**src/rtl/decode_pkg.sv**
```systemverilog
// Shared decode definitions: opcode/funct encodings, ALU operation enum,
// branch encodings and the control bundle produced by decode_ctrl.
package decode_pkg;

    localparam logic [5:0] OP_RTYPE = 6'b000000;
    localparam logic [5:0] OP_J     = 6'b000010;
    localparam logic [5:0] OP_JAL   = 6'b000011;
    localparam logic [5:0] OP_BEQ   = 6'b000100;
    localparam logic [5:0] OP_BNE   = 6'b000101;
    localparam logic [5:0] OP_ADDI  = 6'b001000;
    localparam logic [5:0] OP_ADDIU = 6'b001001;
    localparam logic [5:0] OP_SLTI  = 6'b001010;
    localparam logic [5:0] OP_SLTIU = 6'b001011;
    localparam logic [5:0] OP_ANDI  = 6'b001100;
    localparam logic [5:0] OP_ORI   = 6'b001101;
    localparam logic [5:0] OP_XORI  = 6'b001110;
    localparam logic [5:0] OP_LUI   = 6'b001111;
    localparam logic [5:0] OP_LW    = 6'b100011;
    localparam logic [5:0] OP_SW    = 6'b101011;

    localparam logic [5:0] F_SLL   = 6'b000000;
    localparam logic [5:0] F_SRL   = 6'b000010;
    localparam logic [5:0] F_SRA   = 6'b000011;
    localparam logic [5:0] F_SLLV  = 6'b000100;
    localparam logic [5:0] F_SRLV  = 6'b000110;
    localparam logic [5:0] F_SRAV  = 6'b000111;
    localparam logic [5:0] F_MFHI  = 6'b010000;
    localparam logic [5:0] F_MFLO  = 6'b010010;
    localparam logic [5:0] F_MULT  = 6'b011000;
    localparam logic [5:0] F_MULTU = 6'b011001;
    localparam logic [5:0] F_DIV   = 6'b011010;
    localparam logic [5:0] F_DIVU  = 6'b011011;
    localparam logic [5:0] F_ADD   = 6'b100000;
    localparam logic [5:0] F_ADDU  = 6'b100001;
    localparam logic [5:0] F_SUB   = 6'b100010;
    localparam logic [5:0] F_SUBU  = 6'b100011;
    localparam logic [5:0] F_AND   = 6'b100100;
    localparam logic [5:0] F_OR    = 6'b100101;
    localparam logic [5:0] F_XOR   = 6'b100110;
    localparam logic [5:0] F_NOR   = 6'b100111;
    localparam logic [5:0] F_SLT   = 6'b101010;
    localparam logic [5:0] F_SLTU  = 6'b101011;

    localparam logic [1:0] BR_NONE = 2'd0;
    localparam logic [1:0] BR_BEQ  = 2'd1;
    localparam logic [1:0] BR_BNE  = 2'd2;

    typedef enum logic [4:0] {
        ALU_NOP, ALU_ADD, ALU_ADDU, ALU_SUB, ALU_SUBU, ALU_AND, ALU_OR,
        ALU_XOR, ALU_NOR, ALU_SLT, ALU_SLTU, ALU_SLL, ALU_SRL, ALU_SRA,
        ALU_LUI, ALU_MULT, ALU_MULTU, ALU_DIV, ALU_DIVU, ALU_MFHI, ALU_MFLO
    } alu_op_t;

    typedef struct packed {
        alu_op_t    alu_op;
        logic       use_imm;
        logic       reg_write;
        logic       hilo_write;
        logic       mem_read;
        logic       mem_write;
        logic [1:0] branch;
        logic       jump;
        logic       illegal;
    } ctrl_t;

    localparam ctrl_t CTRL_NONE = '{alu_op: ALU_NOP, use_imm: 1'b0,
        reg_write: 1'b0, hilo_write: 1'b0, mem_read: 1'b0, mem_write: 1'b0,
        branch: BR_NONE, jump: 1'b0, illegal: 1'b0};

    localparam ctrl_t CTRL_ILLEGAL = '{alu_op: ALU_NOP, use_imm: 1'b0,
        reg_write: 1'b0, hilo_write: 1'b0, mem_read: 1'b0, mem_write: 1'b0,
        branch: BR_NONE, jump: 1'b0, illegal: 1'b1};

endpackage

```
**src/rtl/decode_if.sv**
```systemverilog
// Fetch-to-decode and decode-to-execute handshake bundle; the slave
// modport is the decode stage, the master modport the surrounding pipeline.
interface decode_if
    import decode_pkg::*;
#(
    parameter int XLEN   = 32,
    parameter int REG_AW = 5
);
    logic              in_valid;
    logic              in_ready;
    logic [31:0]       in_insn;
    logic [XLEN-1:0]   in_pc;
    logic              out_valid;
    logic              out_ready;
    logic [XLEN-1:0]   out_pc;
    alu_op_t           out_alu_op;
    logic [REG_AW-1:0] out_rs;
    logic [REG_AW-1:0] out_rt;
    logic [REG_AW-1:0] out_rd;
    logic [4:0]        out_sa;
    logic [XLEN-1:0]   out_imm;
    logic [XLEN-1:0]   out_target;
    logic              out_use_imm;
    logic              out_reg_write;
    logic              out_hilo_write;
    logic              out_mem_read;
    logic              out_mem_write;
    logic [1:0]        out_branch;
    logic              out_jump;
    logic              out_illegal;

    modport slave (
        input  in_valid, in_insn, in_pc, out_ready,
        output in_ready, out_valid, out_pc, out_alu_op, out_rs, out_rt,
               out_rd, out_sa, out_imm, out_target, out_use_imm,
               out_reg_write, out_hilo_write, out_mem_read, out_mem_write,
               out_branch, out_jump, out_illegal
    );

    modport master (
        output in_valid, in_insn, in_pc, out_ready,
        input  in_ready, out_valid, out_pc, out_alu_op, out_rs, out_rt,
               out_rd, out_sa, out_imm, out_target, out_use_imm,
               out_reg_write, out_hilo_write, out_mem_read, out_mem_write,
               out_branch, out_jump, out_illegal
    );
endinterface

```
**src/rtl/decode_ctrl.sv**
```systemverilog
// Combinational MIPS decoder: instruction word and PC in, control bundle,
// register indices, extended immediate and branch/jump target out.
module decode_ctrl
    import decode_pkg::*;
#(
    parameter int XLEN     = 32,
    parameter int REG_AW   = 5,
    parameter int LINK_REG = 31
) (
    input  logic [31:0]       insn,
    input  logic [XLEN-1:0]   pc,
    output ctrl_t             ctrl,
    output logic [REG_AW-1:0] rs,
    output logic [REG_AW-1:0] rt,
    output logic [REG_AW-1:0] rd,
    output logic [4:0]        sa,
    output logic [XLEN-1:0]   imm,
    output logic [XLEN-1:0]   target
);
    logic [5:0]      opcode;
    logic [5:0]      funct;
    logic [XLEN-1:0] pc4;
    logic [XLEN-1:0] sext_imm;

    assign opcode   = insn[31:26];
    assign funct    = insn[5:0];
    assign pc4      = pc + XLEN'(4);
    assign sext_imm = XLEN'($signed(insn[15:0]));

    always_comb begin
        ctrl   = CTRL_NONE;
        rs     = REG_AW'(insn[25:21]);
        rt     = REG_AW'(insn[20:16]);
        rd     = REG_AW'(insn[15:11]);
        sa     = insn[10:6];
        imm    = sext_imm;
        target = '0;
        case (opcode)
            OP_RTYPE: begin
                ctrl.reg_write = 1'b1;
                case (funct)
                    F_ADD:  ctrl.alu_op = ALU_ADD;
                    F_ADDU: ctrl.alu_op = ALU_ADDU;
                    F_SUB:  ctrl.alu_op = ALU_SUB;
                    F_SUBU: ctrl.alu_op = ALU_SUBU;
                    F_AND:  ctrl.alu_op = ALU_AND;
                    F_OR:   ctrl.alu_op = ALU_OR;
                    F_XOR:  ctrl.alu_op = ALU_XOR;
                    F_NOR:  ctrl.alu_op = ALU_NOR;
                    F_SLT:  ctrl.alu_op = ALU_SLT;
                    F_SLTU: ctrl.alu_op = ALU_SLTU;
                    F_SLL, F_SLLV: ctrl.alu_op = ALU_SLL;
                    F_SRL, F_SRLV: ctrl.alu_op = ALU_SRL;
                    F_SRA, F_SRAV: ctrl.alu_op = ALU_SRA;
                    F_MFHI: ctrl.alu_op = ALU_MFHI;
                    F_MFLO: ctrl.alu_op = ALU_MFLO;
                    F_MULT, F_MULTU, F_DIV, F_DIVU: begin
                        ctrl.reg_write  = 1'b0;
                        ctrl.hilo_write = 1'b1;
                        case (funct)
                            F_MULT:  ctrl.alu_op = ALU_MULT;
                            F_MULTU: ctrl.alu_op = ALU_MULTU;
                            F_DIV:   ctrl.alu_op = ALU_DIV;
                            default: ctrl.alu_op = ALU_DIVU;
                        endcase
                    end
                    default: ctrl = CTRL_ILLEGAL;
                endcase
            end
            // I-type ALU ops and loads write rt; memory ops use ADD for the address
            OP_ADDI, OP_ADDIU, OP_SLTI, OP_SLTIU, OP_ANDI, OP_ORI, OP_XORI,
            OP_LUI, OP_LW: begin
                ctrl.use_imm   = 1'b1;
                ctrl.reg_write = 1'b1;
                rd             = REG_AW'(insn[20:16]);
                case (opcode)
                    OP_ADDI:  ctrl.alu_op = ALU_ADD;
                    OP_ADDIU: ctrl.alu_op = ALU_ADDU;
                    OP_SLTI:  ctrl.alu_op = ALU_SLT;
                    OP_SLTIU: ctrl.alu_op = ALU_SLTU;
                    OP_ANDI: begin
                        ctrl.alu_op = ALU_AND;
                        imm         = XLEN'(insn[15:0]);
                    end
                    OP_ORI: begin
                        ctrl.alu_op = ALU_OR;
                        imm         = XLEN'(insn[15:0]);
                    end
                    OP_XORI: begin
                        ctrl.alu_op = ALU_XOR;
                        imm         = XLEN'(insn[15:0]);
                    end
                    OP_LUI: begin
                        ctrl.alu_op = ALU_LUI;
                        imm         = XLEN'($signed({insn[15:0], 16'h0000}));
                    end
                    default: begin
                        ctrl.alu_op   = ALU_ADD;
                        ctrl.mem_read = 1'b1;
                    end
                endcase
            end
            OP_SW: begin
                ctrl.alu_op    = ALU_ADD;
                ctrl.use_imm   = 1'b1;
                ctrl.mem_write = 1'b1;
                rd             = REG_AW'(insn[20:16]);
            end
            OP_BEQ, OP_BNE: begin
                ctrl.alu_op = ALU_SUB;
                ctrl.branch = (opcode == OP_BEQ) ? BR_BEQ : BR_BNE;
                target      = pc4 + (sext_imm << 2);
            end
            OP_J, OP_JAL: begin
                ctrl.jump = 1'b1;
                target    = {pc4[XLEN-1:28], insn[25:0], 2'b00};
                if (opcode == OP_JAL) begin
                    ctrl.reg_write = 1'b1;
                    rd             = REG_AW'(LINK_REG);
                end
            end
            default: ctrl = CTRL_ILLEGAL;
        endcase
    end
endmodule

```
**src/rtl/decode_stage.sv**
```systemverilog
// Pipelined decode stage with a two-entry elastic buffer (output + skid).
// Optional macro DECODE_TRACE_EN prints each bundle as it leaves the stage.
module decode_stage
    import decode_pkg::*;
#(
    parameter int XLEN     = 32,
    parameter int REG_AW   = 5,
    parameter int LINK_REG = 31
) (
    input  logic     clk,
    input  logic     rst_n,
    input  logic     flush,
    decode_if.slave  bus
);
    typedef struct packed {
        logic [XLEN-1:0]   pc;
        ctrl_t             ctrl;
        logic [REG_AW-1:0] rs;
        logic [REG_AW-1:0] rt;
        logic [REG_AW-1:0] rd;
        logic [4:0]        sa;
        logic [XLEN-1:0]   imm;
        logic [XLEN-1:0]   target;
    } bundle_t;

    ctrl_t             dec_ctrl;
    logic [REG_AW-1:0] dec_rs, dec_rt, dec_rd;
    logic [4:0]        dec_sa;
    logic [XLEN-1:0]   dec_imm, dec_target;
    bundle_t           dec, out_q, skid_q;
    logic              out_valid_q, skid_valid_q;
    logic              accept;

    decode_ctrl #(
        .XLEN     (XLEN),
        .REG_AW   (REG_AW),
        .LINK_REG (LINK_REG)
    ) u_ctrl (
        .insn   (bus.in_insn),
        .pc     (bus.in_pc),
        .ctrl   (dec_ctrl),
        .rs     (dec_rs),
        .rt     (dec_rt),
        .rd     (dec_rd),
        .sa     (dec_sa),
        .imm    (dec_imm),
        .target (dec_target)
    );

    assign dec = '{pc: bus.in_pc, ctrl: dec_ctrl, rs: dec_rs, rt: dec_rt,
                   rd: dec_rd, sa: dec_sa, imm: dec_imm, target: dec_target};

    assign bus.in_ready = !skid_valid_q;
    assign accept       = bus.in_valid && !skid_valid_q;

    // Skid always refills the output slot before a new input may enter,
    // which keeps program order without a comparator.
    always_ff @(posedge clk or negedge rst_n) begin
        if (!rst_n) begin
            out_valid_q  <= 1'b0;
            skid_valid_q <= 1'b0;
            out_q        <= '0;
            skid_q       <= '0;
        end else if (flush) begin
            out_valid_q  <= 1'b0;
            skid_valid_q <= 1'b0;
        end else if (!out_valid_q || bus.out_ready) begin
            if (skid_valid_q) begin
                out_q        <= skid_q;
                out_valid_q  <= 1'b1;
                skid_valid_q <= 1'b0;
            end else begin
                out_valid_q <= accept;
                if (accept) begin
                    out_q <= dec;
                end
            end
        end else if (accept) begin
            skid_q       <= dec;
            skid_valid_q <= 1'b1;
        end
    end

    assign bus.out_valid      = out_valid_q;
    assign bus.out_pc         = out_q.pc;
    assign bus.out_alu_op     = out_q.ctrl.alu_op;
    assign bus.out_rs         = out_q.rs;
    assign bus.out_rt         = out_q.rt;
    assign bus.out_rd         = out_q.rd;
    assign bus.out_sa         = out_q.sa;
    assign bus.out_imm        = out_q.imm;
    assign bus.out_target     = out_q.target;
    assign bus.out_use_imm    = out_q.ctrl.use_imm;
    assign bus.out_reg_write  = out_q.ctrl.reg_write;
    assign bus.out_hilo_write = out_q.ctrl.hilo_write;
    assign bus.out_mem_read   = out_q.ctrl.mem_read;
    assign bus.out_mem_write  = out_q.ctrl.mem_write;
    assign bus.out_branch     = out_q.ctrl.branch;
    assign bus.out_jump       = out_q.ctrl.jump;
    assign bus.out_illegal    = out_q.ctrl.illegal;

`ifdef DECODE_TRACE_EN
    // Mnemonic is rebuilt from the control bundle; the raw word is not kept.
    always @(posedge clk) begin
        string mnem;
        if (rst_n && out_valid_q && bus.out_ready) begin
            if (out_q.ctrl.illegal) begin
                $display("ILLEGAL %h", out_q.pc);
            end else begin
                if (out_q.ctrl.jump)
                    mnem = out_q.ctrl.reg_write ? "JAL" : "J";
                else if (out_q.ctrl.branch == BR_BEQ)
                    mnem = "BEQ";
                else if (out_q.ctrl.branch == BR_BNE)
                    mnem = "BNE";
                else if (out_q.ctrl.mem_read)
                    mnem = "LW";
                else if (out_q.ctrl.mem_write)
                    mnem = "SW";
                else
                    mnem = out_q.ctrl.alu_op.name();
                $display("pc=%h %s %0d %0d %0d %h", out_q.pc, mnem,
                         out_q.rs, out_q.rt, out_q.rd, out_q.imm);
            end
        end
    end
`endif
endmodule

```
**src/flat_wrapper.sv**
```systemverilog
// flat-port wrapper written by rule: the top's interface ports become plain ports
module decode_stage_flat import decode_pkg::*;
#(
    parameter int XLEN     = 32,
    parameter int REG_AW   = 5,
    parameter int LINK_REG = 31
)
  (clk, rst_n, flush, bus_in_valid, bus_in_insn, bus_in_pc, bus_out_ready, bus_in_ready, bus_out_valid, bus_out_pc, bus_out_alu_op, bus_out_rs, bus_out_rt, bus_out_rd, bus_out_sa, bus_out_imm, bus_out_target, bus_out_use_imm, bus_out_reg_write, bus_out_hilo_write, bus_out_mem_read, bus_out_mem_write, bus_out_branch, bus_out_jump, bus_out_illegal);
  decode_if #(.XLEN(XLEN), .REG_AW(REG_AW)) bus_i ();
  input  logic clk;
  input  logic rst_n;
  input  logic flush;
  input wire logic [$bits(bus_i.in_valid)-1:0] bus_in_valid;
  input wire logic [$bits(bus_i.in_insn)-1:0] bus_in_insn;
  input wire logic [$bits(bus_i.in_pc)-1:0] bus_in_pc;
  input wire logic [$bits(bus_i.out_ready)-1:0] bus_out_ready;
  output wire logic [$bits(bus_i.in_ready)-1:0] bus_in_ready;
  output wire logic [$bits(bus_i.out_valid)-1:0] bus_out_valid;
  output wire logic [$bits(bus_i.out_pc)-1:0] bus_out_pc;
  output wire logic [$bits(bus_i.out_alu_op)-1:0] bus_out_alu_op;
  output wire logic [$bits(bus_i.out_rs)-1:0] bus_out_rs;
  output wire logic [$bits(bus_i.out_rt)-1:0] bus_out_rt;
  output wire logic [$bits(bus_i.out_rd)-1:0] bus_out_rd;
  output wire logic [$bits(bus_i.out_sa)-1:0] bus_out_sa;
  output wire logic [$bits(bus_i.out_imm)-1:0] bus_out_imm;
  output wire logic [$bits(bus_i.out_target)-1:0] bus_out_target;
  output wire logic [$bits(bus_i.out_use_imm)-1:0] bus_out_use_imm;
  output wire logic [$bits(bus_i.out_reg_write)-1:0] bus_out_reg_write;
  output wire logic [$bits(bus_i.out_hilo_write)-1:0] bus_out_hilo_write;
  output wire logic [$bits(bus_i.out_mem_read)-1:0] bus_out_mem_read;
  output wire logic [$bits(bus_i.out_mem_write)-1:0] bus_out_mem_write;
  output wire logic [$bits(bus_i.out_branch)-1:0] bus_out_branch;
  output wire logic [$bits(bus_i.out_jump)-1:0] bus_out_jump;
  output wire logic [$bits(bus_i.out_illegal)-1:0] bus_out_illegal;
  assign bus_i.in_valid = bus_in_valid;
  assign bus_i.in_insn = bus_in_insn;
  assign bus_i.in_pc = bus_in_pc;
  assign bus_i.out_ready = bus_out_ready;
  assign bus_in_ready = bus_i.in_ready;
  assign bus_out_valid = bus_i.out_valid;
  assign bus_out_pc = bus_i.out_pc;
  assign bus_out_alu_op = bus_i.out_alu_op;
  assign bus_out_rs = bus_i.out_rs;
  assign bus_out_rt = bus_i.out_rt;
  assign bus_out_rd = bus_i.out_rd;
  assign bus_out_sa = bus_i.out_sa;
  assign bus_out_imm = bus_i.out_imm;
  assign bus_out_target = bus_i.out_target;
  assign bus_out_use_imm = bus_i.out_use_imm;
  assign bus_out_reg_write = bus_i.out_reg_write;
  assign bus_out_hilo_write = bus_i.out_hilo_write;
  assign bus_out_mem_read = bus_i.out_mem_read;
  assign bus_out_mem_write = bus_i.out_mem_write;
  assign bus_out_branch = bus_i.out_branch;
  assign bus_out_jump = bus_i.out_jump;
  assign bus_out_illegal = bus_i.out_illegal;
  decode_stage #(.XLEN(XLEN), .REG_AW(REG_AW), .LINK_REG(LINK_REG)) u_core (.clk(clk), .rst_n(rst_n), .flush(flush), .bus(bus_i));
endmodule
```
**config.mk**
```make
export PLATFORM = ihp-sg13g2
export DESIGN_NAME = decode_stage_flat
export DESIGN_NICKNAME = d
export VERILOG_FILES = /design/src/rtl/decode_pkg.sv /design/src/rtl/decode_if.sv /design/src/rtl/decode_ctrl.sv /design/src/rtl/decode_stage.sv /design/src/flat_wrapper.sv
export SDC_FILE = /design/constraint.sdc
export NUM_CORES = 1
export LEC_CHECK = 0
export BUFFER_PORTS_ARGS = -buffer_cell sg13g2_buf_2
export CORE_MARGIN = 20
export CORE_UTILIZATION = 59
export DETAILED_ROUTE_END_ITERATION = 8
export PLACE_DENSITY_LB_ADDON = 0.08
export SYNTH_ARGS = -nofsm -noshare
export SYNTH_HDL_FRONTEND = slang
export SYNTH_HIERARCHICAL = 1
export SYNTH_SLANG_ARGS = --single-unit
```
**constraint.sdc**
```tcl
create_clock -name clk -period 3.4 [get_ports clk]
set_clock_uncertainty 0.15 [all_clocks]
set_input_delay 0.34 -clock clk [delete_from_list [all_inputs] [get_ports clk]]
set_output_delay 0.34 -clock clk [all_outputs]
set_load 0.005 [all_outputs]
```
==> flow_metrics.env, run 1 <==
export IMPL_fmax_mhz=337
export IMPL_ys_seq_elements=262
export IMPL_drv_slew=0
export IMPL_worstSetupPathType="input pin to register"
export IMPL_slowest_stage="a221oi_1"
export IMPL_critPathCaptureType="register"
export IMPL_wl_per_cell_um=33.7
export IMPL_holdPathStages=2
export IMPL_r2r_start="u_core/skid_valid_q"
export IMPL_slew_headroom_pct=75.2
export IMPL_hold_viol=0
export IMPL_status="finished, final reports clean"
export IMPL_clk_path_buf_depth=3
export IMPL_layout_common_cells="403 x mux2_1, 262 x dfrbpq_1, 204 x buf_2, 184 x buf_1, 82 x nand2_1"
export IMPL_nWellTaps=0
export IMPL_grtUsageTotal_pct=11.2
export IMPL_stdcell_count=1751
export IMPL_cts_sinks=262
export IMPL_num_antenna_cells=0
export IMPL_worst_slew_pin_slew_ps=622
export IMPL_overflow=0
export IMPL_p_leak_nw=1200
export IMPL_cts_setup_buffers=0
export IMPL_grt_start_max_net_pins=9
export IMPL_io_pins=201
export IMPL_final_common_cell="mux2_1"
export IMPL_synth_compound_area_share_pct=7.03
export IMPL_via_per_inst=6.88
export IMPL_synth_mux_area_share_pct=25.7
export IMPL_dr_pass1_iters=5
export IMPL_hp_start="flush"
export IMPL_crit_top_cell="a221oi_1"
export IMPL_cp_data_required_time_ps=3440
export IMPL_tns_ps=0
export IMPL_critPathBufInv=2
export IMPL_clk_latency_ps=310
export IMPL_core_um2=47400
export IMPL_cts_buffers=42
export IMPL_drv_fanout=0
export IMPL_synth_seq_area_share_pct=44.9
export IMPL_drive_gt1_share_pct=15.4
export IMPL_vias=12054
export IMPL_min_period_over_period_pct=87.2
export IMPL_drtAntennaViolNets=0
export IMPL_fin_util_pct=66.9
export IMPL_worstRegToRegCells=7
export IMPL_port_buffer_count=200
export IMPL_syn_area_um2=28600
export IMPL_post_cts_resized=0
export IMPL_nNetsFinal=1814
export IMPL_die_w_um=260
export IMPL_avgSynthCellArea_um2=19.5
export IMPL_drt_iter0_drc=718
export IMPL_synth_comb_area_leader="multiplexers"
export IMPL_min_delay_worst_endpoint="u_core/bus.out_valid"
export IMPL_reg2reg_slack_ps=1330
export IMPL_initial_core_util_pct=60.3
export IMPL_grt_pass1_wl_um=89900
export IMPL_clkSlewWorstSetupHoldPaths_ps=30
export IMPL_route_detailed_drc=0
export IMPL_wl_um=59100
export IMPL_grt_pass1_vias=12411
export IMPL_synth_xor_area_share_pct=2.29
export IMPL_cts_tree="done"
export IMPL_worstPathArrival_ps=3010
export IMPL_dieHeight_um=260
export IMPL_htree_levels=3
export IMPL_syn_nets=1535
export IMPL_clock_root_buffer="buf_8"
export IMPL_area_growth_pct=11.0
export IMPL_holdBufCountCts=0
export IMPL_hp_class="input pin to register"
export IMPL_rows=57
export IMPL_dieArea_um2=67600
export IMPL_antenna_found_initial=0
export IMPL_slowest_delay_ps=320
export IMPL_yosysWarnings=5
export IMPL_dp_hpwl_um=46600
export IMPL_cp_max_fo=8
export IMPL_yosys_area_share_simple_pct=12.1
export IMPL_fin_crit_ps=2960
export IMPL_ir_drop_uv=3700
export IMPL_gp_congestion=0.575
export IMPL_rsz0062_at_grt="false"
export IMPL_maxCapViolations=0
export IMPL_setup_viol=0
export IMPL_crit_family="simple AND/OR/NAND/NOR gates"
export IMPL_powerDensity_nw_per_um2=278
export IMPL_placed_cells=1701
export IMPL_ys_types=38
export IMPL_r2r_end="u_core/bus.out_pc[7]"
export IMPL_start_kind="input pin"
export IMPL_synthCells=1466
export IMPL_crit_chain="buf_2 > buf_1 > and4_1 > and3_2 > a221oi_1 > a221oi_1 > nor2_2 > and3_1 > a221oi_1 > nand4_1 > nor2b_1 > o21ai_1 > nand4_1 > mux2_1 > mux2_1"
[final cells by class]
| class | count | area (µm²) |
|---|---|---|
| clock inverter | 1 | 7.26 |
| inverter | 34 | 189 |
| multi-input combinational | 1017 | 13500 |
| timing repair buffer | 388 | 3190 |
| fill | 2228 | 15700 |
| sequential | 262 | 12800 |
| clock buffer | 49 | 2030 |
[routing by layer]
metal	GRT usage [%]	wire [µm]	part of all wire, %
Metal2	28.3	31000	52
Metal3	17.3	25500	43
Metal4	0.484	2540	4.3
Metal5	0	43	0.073
[per-stage QoR]
stage	power (mW)	setup slack, ps	hold WS (ps)	area (µm²)
detailed placement	5.98	212	155	29700
global route	9.04	314	8.80	31700
finish	8.80	436	31.6	31700
CTS	8.82	552	9.68	31700
global placement	5.95	279	144	29700
floorplan	5.58	687	142	28600
[state kept, by name (all words and copies together) (netlist names), 5 cells and up]
signal / count
u_core/skid_q: 130
u_core/bus.out_sa: 5
u_core/bus.out_alu_op: 5
u_core/bus.out_rd: 5
u_core/bus.out_imm: 32
u_core/bus.out_rs: 5
u_core/bus.out_rt: 5
u_core/bus.out_target: 32
u_core/bus.out_pc: 32
[cells in the mapped netlist]
| master | number | area, µm² |
|---|---|---|
| or2_1 | 12 | 109 |
| nor2_2 | 3 | 32.7 |
| and3_2 | 1 | 12.7 |
| nand4_1 | 29 | 316 |
| inv_1 | 32 | 174 |
| nor2b_1 | 15 | 136 |
| a221oi_1 | 21 | 305 |
| and3_1 | 8 | 102 |
| inv_2 | 2 | 14.5 |
| nor3_2 | 4 | 65.3 |
| buf_2 | 19 | 172 |
| or3_1 | 6 | 76.2 |
| nor3_1 | 27 | 245 |
| nand3b_1 | 10 | 127 |
| buf_4 | 9 | 131 |
| xnor2_1 | 36 | 523 |
| nand3_1 | 36 | 327 |
| a21o_1 | 35 | 445 |
| and4_1 | 7 | 102 |
| a22oi_1 | 14 | 152 |
| a21oi_1 | 42 | 381 |
| nor4_1 | 20 | 218 |
| nor4_2 | 2 | 43.5 |
| and2_1 | 30 | 272 |
| buf_8 | 25 | 590 |
| or4_1 | 7 | 102 |
| dfrbpq_1 | 262 | 12800 |
| mux2_2 | 1 | 20.0 |
| nor2_1 | 66 | 479 |
| nand2b_1 | 9 | 81.6 |
| mux2_1 | 403 | 7310 |
| buf_1 | 88 | 639 |
| nand2_1 | 82 | 595 |
| buf_16 | 12 | 544 |
| nand2_2 | 1 | 10.9 |
| o21ai_1 | 80 | 726 |
| nand2b_2 | 1 | 14.5 |
| xor2_1 | 9 | 131 |
[how the worst max path moves through the flow]
stage	startpoint	endpoint	slack (ps)	depth (start not counted)
2_1_floorplan	bus_in_pc[5]	u_core/bus.out_target[31]	690	18
3_3_place_gp	bus_in_pc[9]	u_core/bus.out_target[31]	280	15
3_5_place_dp	bus_in_pc[9]	u_core/bus.out_target[31]	210	15
4_1_cts	bus_in_pc[8]	u_core/bus.out_target[31]	550	15
5_1_grt	bus_in_pc[5]	u_core/bus.out_target[30]	310	17
6_report	bus_in_pc[8]	u_core/bus.out_target[23]	440	15
[where the power goes]
group | internal (mW) | switching [mW] | total (mW)
Combinational | 0.537 | 0.438 | 0.975
Sequential | 4.80 | 0.176 | 4.97
Clock | 1.90 | 0.955 | 2.85
[kinds of logic (layout without fill, tap and decap cells)]
group | after synthesis | after routing
buffers and inverters | 187 | 472
flip-flops | 262 | 262
XOR/XNOR | 45 | 45
AO/OA/AOI/OAI | 192 | 192
multiplexers | 404 | 404
AND/OR/NAND/NOR | 376 | 376
Note: power is estimated with default switching activity, not from simulation.
==> inputs of run 2 (changes only) <==
==> constraint.sdc (replaced) <==
create_clock -name clk -period 3.4 [get_ports clk]
set_clock_uncertainty 0.15 [all_clocks]
set_input_delay 0.51 -clock clk [delete_from_list [all_inputs] [get_ports clk]]
set_output_delay 0.51 -clock clk [all_outputs]
set_load 0.005 [all_outputs]
==> run 2 against run 1 <==
Global-route usage grew 0.15 points; fmax decreased by 4.0%; cell count increased by 0.29%; flip-flop and latch count unchanged; register-to-register slack worse by 200 ps; sequential share of layout area down 0.097 points; critical path type unchanged.
==> flow_metrics.env, run 2 (synthesized netlist as in run 1, its figures left out) <==
export IMPL_cp_max_fo=7
export IMPL_setup_viol=0
export IMPL_drive_gt1_share_pct=16.1
export IMPL_rsz0062_at_grt="false"
export IMPL_total_power_mw=8.79
export IMPL_fin_crit_ps=3090
export IMPL_worstPathArrival_ps=3120
export IMPL_cts_setup_buffers=0
export IMPL_hp_class="register to register"
export IMPL_worstSetupPathType="input pin to register"
export IMPL_dp_hpwl_um=47200
export IMPL_hp_start="u_core/bus.out_pc[30]"
export IMPL_dieHeight_um=260
export IMPL_critPathCaptureType="register"
export IMPL_ir_drop_uv=4890
export IMPL_num_antenna_cells=0
export IMPL_final_common_cell="mux2_1"
export IMPL_grt_pass1_wl_um=90600
export IMPL_die_w_um=260
export IMPL_clkSlewWorstSetupHoldPaths_ps=20
export IMPL_slew_headroom_pct=79.7
export IMPL_clk_latency_ps=310
export IMPL_largest_register_ffs=130
export IMPL_largest_register="u_core/skid_q"
export IMPL_route_detailed_drc=0
export IMPL_post_cts_resized=0
export IMPL_maxCapViolations=0
export IMPL_dieArea_um2=67600
export IMPL_grt_start_max_net_pins=9
export IMPL_antenna_found_initial=0
export IMPL_layout_common_cells="403 x mux2_1, 262 x dfrbpq_1, 214 x buf_2, 176 x buf_1, 82 x nand2_1"
export IMPL_wl_per_cell_um=33.8
export IMPL_clk_path_buf_depth=3
export IMPL_drtAntennaViolNets=0
export IMPL_powerDensity_nw_per_um2=276
export IMPL_area_growth_pct=11.3
export IMPL_cts_buffers=42
export IMPL_core_um2=47400
export IMPL_place_worst_setup_slack_ps=106
export IMPL_r2r_start="u_core/skid_valid_q"
export IMPL_cts_tree="done"
export IMPL_cts_sinks=262
export IMPL_stdcell_count=1756
export IMPL_p_leak_nw=1200
export IMPL_holdBufCountCts=0
export IMPL_drt_iter0_drc=738
export IMPL_min_period_over_period_pct=90.8
export IMPL_tns_ps=0
export IMPL_io_pins=201
export IMPL_grt_pass1_vias=12387
export IMPL_nNetsFinal=1819
export IMPL_initial_core_util_pct=60.3
export IMPL_start_kind="input pin"
export IMPL_rows=57
export IMPL_overflow=0
export IMPL_drv_fanout=0
export IMPL_clock_root_buffer="buf_8"
export IMPL_drv_slew=0
export IMPL_fmax_mhz=324
export IMPL_htree_levels=3
export IMPL_gp_congestion=0.570
export IMPL_placed_cells=1706
export IMPL_vias=12130
export IMPL_wl_um=59300
export IMPL_status="finished, final reports clean"
export IMPL_nWellTaps=0
export IMPL_hold_viol=0
export IMPL_cp_data_required_time_ps=3440
export IMPL_port_buffer_count=200
export IMPL_setup_ws_ps=313
export IMPL_worst_slew_pin_slew_ps=509
export IMPL_grtUsageTotal_pct=11.4
export IMPL_holdWs_ps=164
export IMPL_dr_pass1_iters=5
export IMPL_via_per_inst=6.91
export IMPL_critical_path_startpoint="bus_in_pc[9]"
[run 2: cell types whose count changed in the layout (fill, tap and decap cells not counted)]
| cell | delta |
|---|---|
| buf_2 | +10 |
| buf_1 | -8 |
| buf_4 | +3 |
[run 2: cell type report]
| type | count | area, µm² |
|---|---|---|
| multi-input combinational | 1017 | 13500 |
| sequential | 262 | 12800 |
| fill | 2192 | 15600 |
| clock inverter | 1 | 7.26 |
| clock buffer | 49 | 2030 |
| inverter | 34 | 189 |
| timing repair buffer | 393 | 3260 |
[run 2: metal layers]
metal | GRT usage, % | wire (µm)
Metal2 | 28.7 | 31100
Metal3 | 17.4 | 25500
Metal4 | 0.637 | 2710
Metal5 | 0 | 18
[run 2: per-stage QoR]
stage          util (%)  area [µm²]
3_3_place_gp       62.8       29700
2_1_floorplan         -       28600
6_report           67.1       31800
4_1_cts            67.1       31800
5_1_grt            67.1       31800
3_5_place_dp       62.8       29700
[run 2: worst paths after layout]
path | to | slack, ps | cells past startpoint
hold reg to reg | u_core/bus.out_pc[30] | 160 | 1
min in group asynchronous | u_core/bus.out_imm[21] | 490 | 2
hold / removal | u_core/bus.out_pc[30] | 160 | 1
max in group asynchronous | u_core/bus.out_alu_op[4] | 1850 | 5
setup / recovery | u_core/bus.out_target[31] | 310 | 15
setup reg to reg | u_core/bus.out_imm[22] | 1130 | 7
[run 2: worst max-delay path: stages]
cell and delay, ps:
buf_2 100, nand4_1 310, nor2_1 330, nand3_1 160
and3_1 120, a221oi_1 120, nor4_1 90, a221oi_1 350
buf_1 230, nor2_1 80, a221oi_1 210, nand2b_1 120
nand4_1 130, mux2_1 150, mux2_1 110
[run 2: report_power, final]
part | total, mW | internal, mW | switching, mW
clock network | 2.83 | 1.90 | 0.936
logic | 0.980 | 0.539 | 0.441
registers | 4.97 | 4.80 | 0.175
total | 8.79 | 7.23 | 1.55
